[src/rtl/multicycle_ctrl_if.sv]
// Multicycle controller bus: opcode/flags in, datapath controls out.
// The controller sits on the slave side, and the instruction/datapath
// side (or a testbench) sits on the master side.
`timescale 1ns/1ps
interface multicycle_ctrl_if;
    logic [5:0] op;
    logic       zero;
    logic       memready;
    logic       pcen;
    logic       pcwrite;
    logic       memwrite;
    logic       irwrite;
    logic       regwrite;
    logic       alusrca;
    logic       branch;
    logic       iord;
    logic       memtoreg;
    logic       regdst;
    logic [1:0] alusrcb;
    logic [1:0] pcsrc;
    logic [1:0] aluop;
    logic       illegal;
    logic [3:0] state;

    modport master (
        output op, zero, memready,
        input  pcen, pcwrite, memwrite, irwrite, regwrite, alusrca, branch,
               iord, memtoreg, regdst, alusrcb, pcsrc, aluop, illegal, state
    );

    modport slave (
        input  op, zero, memready,
        output pcen, pcwrite, memwrite, irwrite, regwrite, alusrca, branch,
               iord, memtoreg, regdst, alusrcb, pcsrc, aluop, illegal, state
    );
endinterface

[src/rtl/multicycle_ctrl.sv]
// Multicycle MIPS-style main controller (Moore FSM).
// The optional BNE support is enabled by defining MULTICYCLE_CTRL_BNE_EN.
// reset is asynchronous and active-low.
`timescale 1ns/1ps
module multicycle_ctrl (
    input  logic clk,
    input  logic reset,
    multicycle_ctrl_if.slave bus
);
    typedef enum logic [3:0] {
        FETCH    = 4'd0,
        DECODE   = 4'd1,
        MEMADR   = 4'd2,
        MEMRD    = 4'd3,
        MEMWB    = 4'd4,
        MEMWR    = 4'd5,
        EXECUTE  = 4'd6,
        ALUWB    = 4'd7,
        BRANCH   = 4'd8,
        ADDIEXEC = 4'd9,
        ADDIWB   = 4'd10,
        JUMP     = 4'd11
    } state_t;

    localparam logic [5:0] OP_LW    = 6'b100011;
    localparam logic [5:0] OP_SW    = 6'b101011;
    localparam logic [5:0] OP_RTYPE = 6'b000000;
    localparam logic [5:0] OP_BEQ   = 6'b000100;
    localparam logic [5:0] OP_ADDI  = 6'b001000;
    localparam logic [5:0] OP_J     = 6'b000010;
`ifdef MULTICYCLE_CTRL_BNE_EN
    localparam logic [5:0] OP_BNE   = 6'b000101;
`endif

    state_t state_q;
    state_t state_d;
    logic   is_lw;
    logic   bne_q;
    logic   illegal_d;

    logic       pcwrite;
    logic       memwrite;
    logic       irwrite;
    logic       regwrite;
    logic       alusrca;
    logic       branch;
    logic       iord;
    logic       memtoreg;
    logic       regdst;
    logic [1:0] alusrcb;
    logic [1:0] pcsrc;
    logic [1:0] aluop;

    // State register; reset drops straight back to FETCH.
    always_ff @(posedge clk or negedge reset) begin
        if (!reset) state_q <= FETCH;
        else        state_q <= state_d;
    end

    // Opcode class flags captured in DECODE and held for the rest of the instruction.
    always_ff @(posedge clk or negedge reset) begin
        if (!reset)                 is_lw <= 1'b0;
        else if (state_q == DECODE) is_lw <= (bus.op == OP_LW);
    end

`ifdef MULTICYCLE_CTRL_BNE_EN
    // BNE flag inverts the zero sense of the branch condition.
    always_ff @(posedge clk or negedge reset) begin
        if (!reset)                 bne_q <= 1'b0;
        else if (state_q == DECODE) bne_q <= (bus.op == OP_BNE);
    end
`else
    assign bne_q = 1'b0;
`endif

    // Next-state logic; unsupported opcodes flag illegal and abandon the instruction.
    always_comb begin
        state_d   = state_q;
        illegal_d = 1'b0;
        case (state_q)
            FETCH:    if (bus.memready) state_d = DECODE;
            DECODE: begin
                case (bus.op)
                    OP_LW, OP_SW: state_d = MEMADR;
                    OP_RTYPE:     state_d = EXECUTE;
                    OP_BEQ:       state_d = BRANCH;
`ifdef MULTICYCLE_CTRL_BNE_EN
                    OP_BNE:       state_d = BRANCH;
`endif
                    OP_ADDI:      state_d = ADDIEXEC;
                    OP_J:         state_d = JUMP;
                    default: begin
                        state_d   = FETCH;
                        illegal_d = 1'b1;
                    end
                endcase
            end
            MEMADR:   state_d = is_lw ? MEMRD : MEMWR;
            MEMRD:    if (bus.memready) state_d = MEMWB;
            MEMWR:    if (bus.memready) state_d = FETCH;
            EXECUTE:  state_d = ALUWB;
            ADDIEXEC: state_d = ADDIWB;
            MEMWB, ALUWB, ADDIWB, BRANCH, JUMP: state_d = FETCH;
            default:  state_d = FETCH;
        endcase
    end

    // Moore output decode from the state register (FETCH strobes qualified by memready).
    always_comb begin
        pcwrite  = 1'b0;
        memwrite = 1'b0;
        irwrite  = 1'b0;
        regwrite = 1'b0;
        alusrca  = 1'b0;
        branch   = 1'b0;
        iord     = 1'b0;
        memtoreg = 1'b0;
        regdst   = 1'b0;
        alusrcb  = 2'b00;
        pcsrc    = 2'b00;
        aluop    = 2'b00;
        case (state_q)
            FETCH: begin
                alusrcb = 2'b01;
                irwrite = bus.memready;
                pcwrite = bus.memready;
            end
            DECODE:   alusrcb = 2'b11;
            MEMADR, ADDIEXEC: begin
                alusrca = 1'b1;
                alusrcb = 2'b10;
            end
            MEMRD:    iord = 1'b1;
            MEMWB: begin
                memtoreg = 1'b1;
                regwrite = 1'b1;
            end
            MEMWR: begin
                iord     = 1'b1;
                memwrite = 1'b1;
            end
            EXECUTE: begin
                alusrca = 1'b1;
                aluop   = 2'b10;
            end
            ALUWB: begin
                regdst   = 1'b1;
                regwrite = 1'b1;
            end
            ADDIWB:   regwrite = 1'b1;
            BRANCH: begin
                alusrca = 1'b1;
                aluop   = 2'b01;
                pcsrc   = 2'b01;
                branch  = 1'b1;
            end
            JUMP: begin
                pcsrc   = 2'b10;
                pcwrite = 1'b1;
            end
            default: ;
        endcase
    end

    assign bus.pcen     = pcwrite | (branch & (bus.zero ^ bne_q));
    assign bus.pcwrite  = pcwrite;
    assign bus.memwrite = memwrite;
    assign bus.irwrite  = irwrite;
    assign bus.regwrite = regwrite;
    assign bus.alusrca  = alusrca;
    assign bus.branch   = branch;
    assign bus.iord     = iord;
    assign bus.memtoreg = memtoreg;
    assign bus.regdst   = regdst;
    assign bus.alusrcb  = alusrcb;
    assign bus.pcsrc    = pcsrc;
    assign bus.aluop    = aluop;
    assign bus.illegal  = illegal_d;
    assign bus.state    = state_q;
endmodule

[src/flat_wrapper.sv]
// flat-port wrapper written by rule: the top's interface ports become plain ports
module multicycle_ctrl_flat 
  (clk, reset, bus_op, bus_zero, bus_memready, bus_pcen, bus_pcwrite, bus_memwrite, bus_irwrite, bus_regwrite, bus_alusrca, bus_branch, bus_iord, bus_memtoreg, bus_regdst, bus_alusrcb, bus_pcsrc, bus_aluop, bus_illegal, bus_state);
  multicycle_ctrl_if bus_i ();
  input  logic clk;
  input  logic reset;
  input wire logic [$bits(bus_i.op)-1:0] bus_op;
  input wire logic [$bits(bus_i.zero)-1:0] bus_zero;
  input wire logic [$bits(bus_i.memready)-1:0] bus_memready;
  output wire logic [$bits(bus_i.pcen)-1:0] bus_pcen;
  output wire logic [$bits(bus_i.pcwrite)-1:0] bus_pcwrite;
  output wire logic [$bits(bus_i.memwrite)-1:0] bus_memwrite;
  output wire logic [$bits(bus_i.irwrite)-1:0] bus_irwrite;
  output wire logic [$bits(bus_i.regwrite)-1:0] bus_regwrite;
  output wire logic [$bits(bus_i.alusrca)-1:0] bus_alusrca;
  output wire logic [$bits(bus_i.branch)-1:0] bus_branch;
  output wire logic [$bits(bus_i.iord)-1:0] bus_iord;
  output wire logic [$bits(bus_i.memtoreg)-1:0] bus_memtoreg;
  output wire logic [$bits(bus_i.regdst)-1:0] bus_regdst;
  output wire logic [$bits(bus_i.alusrcb)-1:0] bus_alusrcb;
  output wire logic [$bits(bus_i.pcsrc)-1:0] bus_pcsrc;
  output wire logic [$bits(bus_i.aluop)-1:0] bus_aluop;
  output wire logic [$bits(bus_i.illegal)-1:0] bus_illegal;
  output wire logic [$bits(bus_i.state)-1:0] bus_state;
  assign bus_i.op = bus_op;
  assign bus_i.zero = bus_zero;
  assign bus_i.memready = bus_memready;
  assign bus_pcen = bus_i.pcen;
  assign bus_pcwrite = bus_i.pcwrite;
  assign bus_memwrite = bus_i.memwrite;
  assign bus_irwrite = bus_i.irwrite;
  assign bus_regwrite = bus_i.regwrite;
  assign bus_alusrca = bus_i.alusrca;
  assign bus_branch = bus_i.branch;
  assign bus_iord = bus_i.iord;
  assign bus_memtoreg = bus_i.memtoreg;
  assign bus_regdst = bus_i.regdst;
  assign bus_alusrcb = bus_i.alusrcb;
  assign bus_pcsrc = bus_i.pcsrc;
  assign bus_aluop = bus_i.aluop;
  assign bus_illegal = bus_i.illegal;
  assign bus_state = bus_i.state;
  multicycle_ctrl u_core (.clk(clk), .reset(reset), .bus(bus_i));
endmodule
[config.mk]
export PLATFORM = asap7
export DESIGN_NAME = multicycle_ctrl_flat
export DESIGN_NICKNAME = d
export VERILOG_FILES = /design/src/rtl/multicycle_ctrl_if.sv /design/src/rtl/multicycle_ctrl.sv /design/src/flat_wrapper.sv
export SDC_FILE = /design/constraint.sdc
export NUM_CORES = 1
export LEC_CHECK = 0
export BUFFER_PORTS_ARGS = -buffer_cell BUFx4_ASAP7_75t_R
export CORE_MARGIN = 1.5
export CORE_UTILIZATION = 45
export CORNER = TC
export CTS_CLUSTER_DIAMETER = 40
export DETAILED_ROUTE_END_ITERATION = 8
export GPL_TIMING_DRIVEN = 1
export PLACE_DENSITY = 0.76
export SETUP_SLACK_MARGIN = 2.0
export SKIP_LAST_GASP = 1
export SYNTH_ARGS = -nofsm -noshare
export SYNTH_HDL_FRONTEND = slang
export SYNTH_SLANG_ARGS = --single-unit
[constraint.sdc]
# times in ps, capacitances in fF
create_clock -name clk -period 410 [get_ports clk]
set_clock_uncertainty 10 [all_clocks]
set_input_delay 82 -clock clk [delete_from_list [all_inputs] [get_ports clk]]
set_output_delay 82 -clock clk [all_outputs]
set_load 5 [all_outputs]
Yosys cells after proc, flatten, opt, wreduce, memory -nomap -nowiden

Index checks and enable logic that the tools add are counted.
Widths: inputs -> output; s select.

Bits of input ports: 10
Output and inout port bits: 21
Bits in registers: 5
Word-level logic and storage cells: 52

Eq/ne operators: 19
Multiplexer cells: 20
Bitwise logic cells: 2
Reduce and logical (&&, ||, !) cells: 9

Operators with widths:

| operator           | count |
|---|---|
| $pmux 4 s7         | 1 |
| $pmux 4 s5         | 1 |
| $eq 4x3->1 const B | 4 |
| $eq 4x4->1 const B | 4 |
| $eq 6x6->1 const B | 2 |
| $mux 4             | 3 |
| $mux 1             | 10 |
| $eq 4x2->1 const B | 2 |
| $pmux 2 s2         | 2 |
| $eq 6x2->1 const B | 1 |
| $eq 6x3->1 const B | 1 |
| $eq 6x4->1 const B | 1 |
| $logic_not 6->1    | 1 |
| $ne 2x2->1 const B | 3 |
| $pmux 2 s3         | 1 |
| $reduce_or 2->1    | 3 |
| $reduce_or 6->1    | 1 |
| $eq 4x1->1 const B | 1 |
| $logic_not 4->1    | 1 |
| $reduce_or 4->1    | 1 |
| $mux 3             | 1 |
| $reduce_and 3->1   | 1 |
| $reduce_or 3->1    | 1 |
| $pmux 1 s2         | 1 |
| other kinds (2)    | 2 |

Depth between registers and ports, before layout

Gate-level depths: netlist of the first run.

Depth after elaboration: 4
Mapped depth: 5
Gate-level depth less buffers: 4

Worst setup path after synthesis of the first run

OpenSTA, ideal clock, no wires.

Path kind: register -> output
From: reg u_core.state_q[3], in the netlist u_core.bus.state[3]
To: out bus_aluop[0]
Stages on the path, launching flop included: 5
Data arrival time: 213.3 ps
Data required time: 318.0 ps
Buffers on the path: 1
Path slack: 104.7 ps
Cells stage by stage: DFFASRHQNx1 -> INVx2 -> AND2x2 -> AND3x1 -> BUFx2

Word-level cells in the longest chain between the ends: 2
Elaborated cells on any way between the ends: 3
Classes of those cells: 2 x eq/ne; 1 x mux

RTL lines:

| what                                            | RTL line               | source |
|---|---|---|
| start, declared                                 | multicycle_ctrl.sv:35  | `state_t state_q;` |
| start signal, assigned                          | multicycle_ctrl.sv:57  | `else state_q <= state_d;` |
| $eq 4x4->1 / $eq 4x3->1 (equally long branches) | multicycle_ctrl.sv:122 | `case (state_q)` |
| $pmux 2 s2 (*)                                  | multicycle_ctrl.sv:122 |  |
| end, declared                                   | flat_wrapper.sv:22     | `output wire logic [$bits(bus_i.aluop)-1:0] bus_aluop;` |

Mark *: on every way between the ends. The rest lies on a longest branch, timed or not.

Worst setup path in the final report of the first run

From: reg u_core.state_q[3], in the netlist u_core.bus.state[3]
To: out bus_regwrite

Word-level cells in the longest chain between the ends: 3
Elaborated cells on any way between the ends: 5
Classes of those cells: 3 x eq/ne; 1 x mux; 1 x reduce/logical

RTL lines:

| what                                            | RTL line               | source |
|---|---|---|
| $eq 4x4->1 / $eq 4x3->1 (equally long branches) | multicycle_ctrl.sv:122 |  |
| $reduce_or 3->1 (no line) (*)                   | --                     |  |
| $mux 1 (*)                                      | multicycle_ctrl.sv:122 |  |
| end, declared                                   | flat_wrapper.sv:14     | `output wire logic [$bits(bus_i.regwrite)-1:0] bus_regwrite;` |

Marks and branches as above.

==> results.tsv, run 1 <==
metric	value	unit
final_cell_mix	BUFx4 (30), AND3x1 (13), NOR2x1 (7), AO21x1 (7), AND4x1 (6)	
grt_pass1_wl	379	um
setup_ws	44.4	ps
start_util	0.482	
overflow	0	
finalHoldViolations	0	
final_common_cell	BUFx4	
numCtsBuffers	3	
drive_gt1_frac	0.487	
grt_max_degree	15	
core_area	19.6	um2
required	318	ps
hp-class	input port to async pin	
cp_slowest_cell	DFFASRHQNx1	
fin_util	0.683	
period_minus_slack	366	ps
cts_hold_buf	0	
pin_count	31	
syn_area	9.45	um2
tightest_slew	105	ps
start_kind	flop	
cts_buffer_depth	2	
tns	0	ps
power_density	14100	nW/um2
max-cap-violations	0	
fin_crit_sh	0.892	
antenna_cells	0	
slew_viol_final	0	
cts_num_sinks	5	
viasPerCell	6.05	
crit_chain	INVx2 -> AND2x2 -> AND3x1 -> AO21x1 -> BUFx4	
route.detailed.drc	0	
routabilityCongestion	0.537	
rrSetupSlack	132	ps
synthFlopType	DFFASRHQNx1	
root_buffer	BUFx2	
dr_total_vias	890	
slew_headroom	0.671	
path_max_fanout	13	
ys_seq_elements	5	
cts_tree	built	
die_w	7.58	um
cp_num_buf_inv	2	
ys_seq_area_frac	0.201	
stdcell_area	13.4	um2
rows	16	
ff_latch_area	1.90	um2
final_antenna_net_count	0	
fmax	2740	MHz
place_area	13.1	um2
grt_pass1_vias	817	
synthDistinctLibCells	29	
crit_path_end_kind	output pin	
clkTransAtPathRegs	12	ps
dp_hpwl	192	um
insertion_delay	36	ps
routed_wirelength	233	um
grt_usage	0.0497	
syn2layout_area_growth	41.7	%
setup_violations	0	
yosys_warnings	1	
port_buffers	30	
avgRoutedWirePerCell	1.59	um
dieHeight	7.58	um
dieArea	57.5	um2
cp.arrival	274	ps
synth_cells	82	
crit_family	flip-flops	
critPathMaxStageDelay	96	ps
fillers	114	
post-cts-setup-buffer-count	0	
power.leakage	0.0123	uW
final_net_count	126	
path_class	flop to output pin	
place_ws	86.5	ps
status	completed	
htreeDepth	1	
drt_first_pass_iters	3	
rsz0062_at_grt	no	
postSynthAreaPerCell	0.115	um2
async_flop_share	1.00	
drt_iter0_drc	105	
ir_drop	4.09	mV
cts_resized	0	
multiInputGateArea	6.37	um2
==> cell type report <==
| class | instances | share of cell area |
|---|---|---|
| multi-input combinational | 62 | 0.476 |
| timing repair buffer | 33 | 0.248 |
| sequential | 5 | 0.142 |
| tap | 32 | 0.0697 |
| inverter | 6 | 0.0261 |
| clock buffer | 4 | 0.0218 |
| tie | 5 | 0.0163 |
==> layer usage <==
| layer | wire length, um | global-route usage | part of all wire | vias to the layer above |
|---|---|---|---|---|
| M6 | 0 | 0 | 0 | 0 |
| M2 | 82 | 0.101 | 0.35 | 468 |
| M3 | 119 | 0.103 | 0.51 | 51 |
| M4 | 21 | 0.0235 | 0.090 | 16 |
| M5 | 9 | 0.0130 | 0.039 | 0 |
| M1 | - | - | - | 355 |
| M7 | 0 | 0 | 0 | - |
==> Yosys cell counts, drive strengths merged (2+ instances only) <==
master	instances	area share
AND3	13	0.12
AO221	2	0.031
OA21	3	0.032
AO32	2	0.025
OA211	3	0.037
NOR2	7	0.065
NAND2	5	0.046
AND4	6	0.065
AO21	8	0.076
DFFASRHQN	5	0.20
BUF	8	0.083
AND2	4	0.043
INV	6	0.037
XOR2	2	0.037
==> worst register-to-register path, delay by kind of cell (launching register included) <==
family	cells	stage delay (ps)
XOR/XNOR	1	28
flip-flops	1	99
AO/OA/AOI/OAI	3	93
buffers and inverters	1	44
==> kinds of logic (layout without fill, tap and decap cells) <==
| group | after synthesis | in the layout | share of synthesized area |
|---|---|---|---|
| and+or+nand+nor | 39 | 39 | 0.381 |
| AOI/OAI and AO/OA | 20 | 20 | 0.239 |
| buffers and inverters | 14 | 43 | 0.120 |
| DFF | 5 | 5 | 0.201 |
| xor gates and xnor gates | 3 | 3 | 0.0540 |
| other | 1 | 5 | 0.00463 |
==> registers in the layout (all words and copies together) (netlist names) <==
signal            flops
u_core.bus.state      4
u_core.is_lw          1
==> power breakdown <==
group / switching, uW / internal [uW] / total, uW
Combinational: 78.0 / 69.1 / 147
Clock: 5.99 / 9.75 / 15.7
Sequential: 9.02 / 17.1 / 26.1
==> metrics by stage <==
stage / std cells / hold WS, ps / total power [uW]
2_1_floorplan: 86 / 50.8 / 138
3_3_place_gp: 143 / 71.3 / 173
3_5_place_dp: 143 / 71.6 / 174
4_1_cts: 147 / 31.8 / 190
5_1_grt: 147 / 31.3 / 195
6_report: 147 / 31.8 / 189
==> worst paths after layout <==
check,end,startpoint,cells past startpoint
hold / removal,u_core.bus.state[1],reset,1
max in group asynchronous,u_core.is_lw,reset,1
setup reg to reg,u_core.bus.state[1],u_core.bus.state[2],5
hold reg to reg,u_core.is_lw,u_core.is_lw,2
setup / recovery,bus_regwrite,u_core.bus.state[3],5
min in group clk,u_core.is_lw,u_core.is_lw,2
Note: power is estimated with default switching activity, not from simulation.
==> inputs of run 2 (changes only) <==
- HOLD_SLACK_MARGIN: default -> 15.0
- PLACE_DENSITY: 0.76 -> 0.84
==> run 2 against run 1 <==
Compared with the run above: sequential cell count stayed put; register-to-register slack better by 6 ps; worst setup slack got worse by 7.8 ps; critical path depth decreased by 1; combinational power hardly changed; core utilization is 0.45 points lower; first-iteration DRC count shrank 84%; final cell count decreased by 0.68%; hold slack gained 0.46 ps; sequential share of layout area increased by 0.093 points; final area decreased by 0.65%; clock power is essentially flat; critical endpoint unchanged; largest power group unchanged; highest routed layer unchanged.
==> results.tsv, run 2 (synthesis results as in run 1) <==
metric	value	unit
status	completed	
final_antenna_net_count	0	
power_density	14100	nW/um2
dieArea	57.5	um2
rrSetupSlack	138	ps
cp.arrival	281	ps
numCtsBuffers	3	
rsz0062_at_grt	no	
pin_count	31	
dr_total_vias	858	
cts_num_sinks	5	
place_ws	78.1	ps
tns	0	ps
route.detailed.drc	0	
multiInputGateArea	6.37	um2
clkTransAtPathRegs	12	ps
ir_drop	4.63	mV
ff_latch_area	1.90	um2
crit_chain	INVx2 -> OA211x2 -> AO21x1 -> BUFx4	
htreeDepth	1	
final_common_cell	BUFx4	
start_kind	flop	
fmax	2680	MHz
root_buffer	BUFx2	
crit_path_end_kind	output pin	
overflow	0	
period_minus_slack	373	ps
cts_resized	0	
cp_slowest_cell	DFFASRHQNx1	
routed_wirelength	225	um
viasPerCell	5.88	
grt_pass1_wl	376	um
core_area	19.6	um2
path_class	flop to output pin	
drt_first_pass_iters	3	
path_max_fanout	16	
drive_gt1_frac	0.482	
fin_crit_sh	0.911	
avgRoutedWirePerCell	1.54	um
finalHoldViolations	0	
fillers	130	
place_area	13.0	um2
final_cell_mix	BUFx4 (30), AND3x1 (13), NOR2x1 (7), AO21x1 (7), AND4x1 (6)	
routabilityCongestion	0.520	
post-cts-setup-buffer-count	0	
grt_max_degree	17	
dp_hpwl	188	um
slew_viol_final	0	
die_w	7.58	um
cts_tree	built	
holdWs	32.3	ps
grt_pass1_vias	858	
port_buffers	30	
setup_violations	0	
dieHeight	7.58	um
insertion_delay	36	ps
largest_reg_flops	4	
start_util	0.482	
slew_headroom	0.574	
cts_hold_buf	0	
stdcell_area	13.3	um2
final_net_count	125	
cts_buffer_depth	2	
setup.worst_path.start	u_core.bus.state[2]	
r2r-start	u_core.bus.state[2]	
setup_ws	36.6	ps
hp-class	input port to async pin	
rows	16	
max-cap-violations	0	
critPathMaxStageDelay	114	ps
grt_usage	0.0490	
power.leakage	0.0122	uW
drt_iter0_drc	17	
syn2layout_area_growth	40.7	%
tightest_slew	136	ps
required	318	ps
fin_util	0.679	
antenna_cells	0	
-- run 2: stage by stage --
stage,total power [uW],instances
4_1_cts,189,146
2_1_floorplan,138,86
3_3_place_gp,172,142
5_1_grt,195,146
3_5_place_dp,173,142
6_report,187,146
-- run 2: path summary, 6_finish.rpt --
check / cells after the start / endpoint
hold reg to reg: 2 / u_core.is_lw
max in group asynchronous: 1 / u_core.bus.state[1]
min in group clk: 2 / u_core.is_lw
setup reg to reg: 4 / u_core.bus.state[1]
setup / recovery: 4 / bus_regwrite
hold / removal: 1 / u_core.bus.state[3]
-- run 2: power by group --
| group | internal [uW] | switching (uW) | leakage (uW) |
|---|---|---|---|
| clock network | 9.74 | 5.74 | 0.000273 |
| logic | 68.1 | 77.7 | 0.0111 |
| registers | 17.1 | 8.94 | 0.000774 |
-- run 2: layer usage --
metal	global-route usage	part of all wire	wire, um	vias up
M7	0	0	0	-
M6	0	0	0	0
M5	0.0181	0.062	14	0
M4	0.0206	0.093	21	18
M3	0.102	0.51	114	54
M2	0.0964	0.33	74	436
M1	-	-	-	350
-- run 2: layout make-up --
class                   instances  share of cell area
repair buffers                 32               0.243
tie cells                       5              0.0164
well taps                      32              0.0702
inverters                       6              0.0263
clock buffers                   4              0.0219
multi-input cells              62               0.479
flip-flops and latches          5               0.143
-- run 2: critical path, delay by kind of cell, from the launching register on --
family / cells / cell delay [ps]
flip-flops: 1 / 114
AO/OA/AOI/OAI: 2 / 67
buffers and inverters: 2 / 62
==> inputs of run 3 (changes only) <==
--- a/config.mk
+++ b/config.mk
@@ -7,3 +7,5 @@
 export LEC_CHECK = 0
+export ABC_AREA = 1
 export BUFFER_PORTS_ARGS = -buffer_cell BUFx4_ASAP7_75t_R
+export CORE_ASPECT_RATIO = 0.7
 export CORE_MARGIN = 1.5
@@ -11,3 +13,2 @@
 export CORNER = TC
-export CTS_CLUSTER_DIAMETER = 40
 export DETAILED_ROUTE_END_ITERATION = 8
@@ -15,3 +16,3 @@
 export HOLD_SLACK_MARGIN = 15.0
-export PLACE_DENSITY = 0.84
+export PLACE_DENSITY = 0.82
 export SETUP_SLACK_MARGIN = 2.0
==> constraint.sdc (replaced) <==
# times in ps, capacitances in fF
create_clock -name clk -period 410 [get_ports clk]
set_clock_uncertainty 10 [all_clocks]
set_input_delay 41 -clock clk [delete_from_list [all_inputs] [get_ports clk]]
set_output_delay 41 -clock clk [all_outputs]
set_load 5 [all_outputs]
==> run 3 against run 2 <==
Compared with the run above: combinational power fell by 5%; first-iteration DRC count down 47%; sequential cell count stayed put; highest routed layer unchanged; critical path depth rose by 3; core utilization decreased by 0.70 points; via count increased by 10%; maximum frequency is 5.3% higher; largest power group unchanged.
==> results.tsv, run 3 <==
metric	value	unit
synth_top_cell_area_share	0.179	
grt_pass1_wl	425	um
cp_slowest_cell	DFFASRHQNx1	
combPwrFrac	0.753	
r2r-end	u_core.bus.state[0]	
cts_hold_buf	2	
postSynthAreaPerCell	0.111	um2
drt_first_pass_iters	2	
cp_num_buf_inv	2	
rsz0062_at_grt	no	
tightest_slew	116	ps
synth_top_area_cell	DFFASRHQNx1	
dieHeight	7.06	um
rows	14	
antenna_cells	0	
async_flop_share	1.00	
viasPerCell	5.90	
root_buffer	BUFx2	
port_buffers	30	
drt-m2-wl	92	um
crit_chain	INVx6 -> NAND2x2 -> NOR2x2 -> NAND2x1 -> NOR2x1 -> AND2x2 -> BUFx4	
start_kind	flop	
drive_gt1_frac	0.500	
fmax	2820	MHz
seqPwrFrac	0.157	
die_w	8.80	um
fillers	124	
route.detailed.drc	0	
ff_latch_area	1.90	um2
crit_family	simple AND/OR/NAND/NOR gates	
power.leakage	0.0145	uW
cp.arrival	304	ps
pin_count	31	
synthDistinctLibCells	27	
final_net_count	143	
synth_compound_area_frac	0.141	
switchingPower	102	uW
slew_viol_final	0	
cts_num_sinks	5	
grt_usage	0.0549	
hp-class	input port to async pin	
syn2layout_area_growth	38.2	%
drt_iter0_drc	9	
final_common_cell	BUFx4	
yosys.area_share.simple	0.541	
synth_cells	96	
routed_wirelength	257	um
path_max_fanout	9	
path_class	flop to output pin	
insertion_delay	37	ps
dieArea	62.2	um2
crit_path_end_kind	output pin	
required	359	ps
numCtsBuffers	3	
cts_resized	0	
cts_buffer_depth	2	
finalHoldViolations	0	
grt_max_degree	10	
largest_reg_flops	4	
cts_tree	built	
max-cap-violations	0	
avgRoutedWirePerCell	1.61	um
tns	0	ps
grt_pass1_vias	909	
syn_area	10.6	um2
ys_seq_area_frac	0.179	
internal-power	82.9	uW
synth_top_cells_by_area	DFFASRHQNx1 (18%), NOR2x1 (13%), NOR2x2 (8.2%)	
clkTransAtPathRegs	14	ps
m3_length	116	um
post-cts-setup-buffer-count	0	
synth_fa_ha_area_frac	0	
switching_share	0.551	
start_util	0.486	
synth_comb_area_leader	simple AND/OR/NAND/NOR gates	
final_antenna_net_count	0	
ys_seq_elements	5	
multiInputGateArea	7.25	um2
dp_hpwl	222	um
synth_xor_area_frac	0	
wl_m4	32	um
power_density	12600	nW/um2
synthTopCellsByCount	NOR2x1 (16), INVx1 (11), AND2x2 (8)	
period_minus_slack	355	ps
setup_violations	0	
htreeDepth	1	
routabilityCongestion	0.482	
rrSetupSlack	149	ps
power.total	185	uW
dr_total_vias	944	
slew_headroom	0.637	
pwr-share-clk	0.089	
synth.most_common_cell	NOR2x1	
yosys_warnings	1	
worstRegToRegCells	7	
ir_drop	6.15	mV
final_cell_mix	BUFx4 (30), NOR2x1 (16), INVx1 (11)	
synthFlopType	DFFASRHQNx1	
status	completed	
overflow	0	
core_area	21.8	um2
r2r-start	u_core.bus.state[0]	
fin_crit_sh	0.865	
critPathMaxStageDelay	105	ps
run 3: cell types whose count changed after synthesis, sizes merged, moves of 3 or more:
cell / previous run / this run
AO21: 8 / 5
INV: 6 / 17
NAND3: 0 / 3
AND3: 13 / 6
NAND2: 5 / 11
AND4: 6 / 1
AND2: 4 / 9
NOR2: 7 / 22
AOI21: 0 / 5
BUF: 8 / 4
run 3: final cells by class:
class / instances / area share
timing repair buffer: 32 / 0.219
inverter: 17 / 0.0676
sequential: 5 / 0.129
clock buffer: 4 / 0.0199
tap: 28 / 0.0557
multi-input combinational: 69 / 0.494
tie: 5 / 0.0149
run 3: worst reg2reg max path, stage delays in order (launching register included):
cell	delay [ps]
DFFASRHQNx1	104
NOR2x2	24
INVx1	20
NOR2x1	24
NOR2x2	16
AOI21x1	22
INVx2	11
AOI21x1	12
run 3: kinds of logic (layout without fill, tap and decap cells):
group / count (synthesis) / after routing
AO/OA/AOI/OAI: 14 / 14
buffers and inverters: 21 / 53
flip-flops: 5 / 5
other: 1 / 5
AND/OR/NAND/NOR: 55 / 55
run 3: how the worst max path moves through the flow:
| stage | start | end | slack (ps) | cells past startpoint |
|---|---|---|---|---|
| finish | u_core.bus.state[0] | bus_illegal | 55 | 7 |
| global route | u_core.bus.state[0] | bus_illegal | 46 | 7 |
| CTS | u_core.bus.state[0] | bus_illegal | 57 | 7 |
| detailed placement | u_core.bus.state[0] | bus_illegal | 98 | 7 |
| global placement | u_core.bus.state[0] | bus_illegal | 103 | 7 |
| floorplan | u_core.bus.state[2] | bus_pcen | 123 | 5 |
run 3: through the flow:
step,setup WS (ps),area (um2),hold WS [ps],utilization,instances
2_1_floorplan,123,10.8,9.84,-,100
3_3_place_gp,103,14.2,30.9,0.652,154
3_5_place_dp,97.9,14.2,30.8,0.652,154
4_1_cts,56.6,14.7,23.7,0.672,160
5_1_grt,45.8,14.7,23.6,0.672,160
6_report,55.4,14.7,23.7,0.672,160
run 3: power by group through the flow:
| stage | clock network (uW) | registers (uW) | logic, uW |
|---|---|---|---|
| 4_1_cts | 16.4 | 29.0 | 140 |
| 3_5_place_dp | 0 | 29.2 | 139 |
| 3_3_place_gp | 0 | 28.9 | 138 |
| 6_report | 16.5 | 29.1 | 139 |
| 5_1_grt | 17.3 | 29.6 | 144 |
| 2_1_floorplan | 0 | 20.8 | 114 |
run 3: layer usage:
metal | track usage | part of all wire | up-vias
M1 | - | - | 364
M2 | 0.120 | 0.36 | 467
M3 | 0.0914 | 0.45 | 86
M4 | 0.0335 | 0.12 | 27
M5 | 0.0270 | 0.058 | 0
M6 | 0 | 0 | 0
M7 | 0 | 0 | -
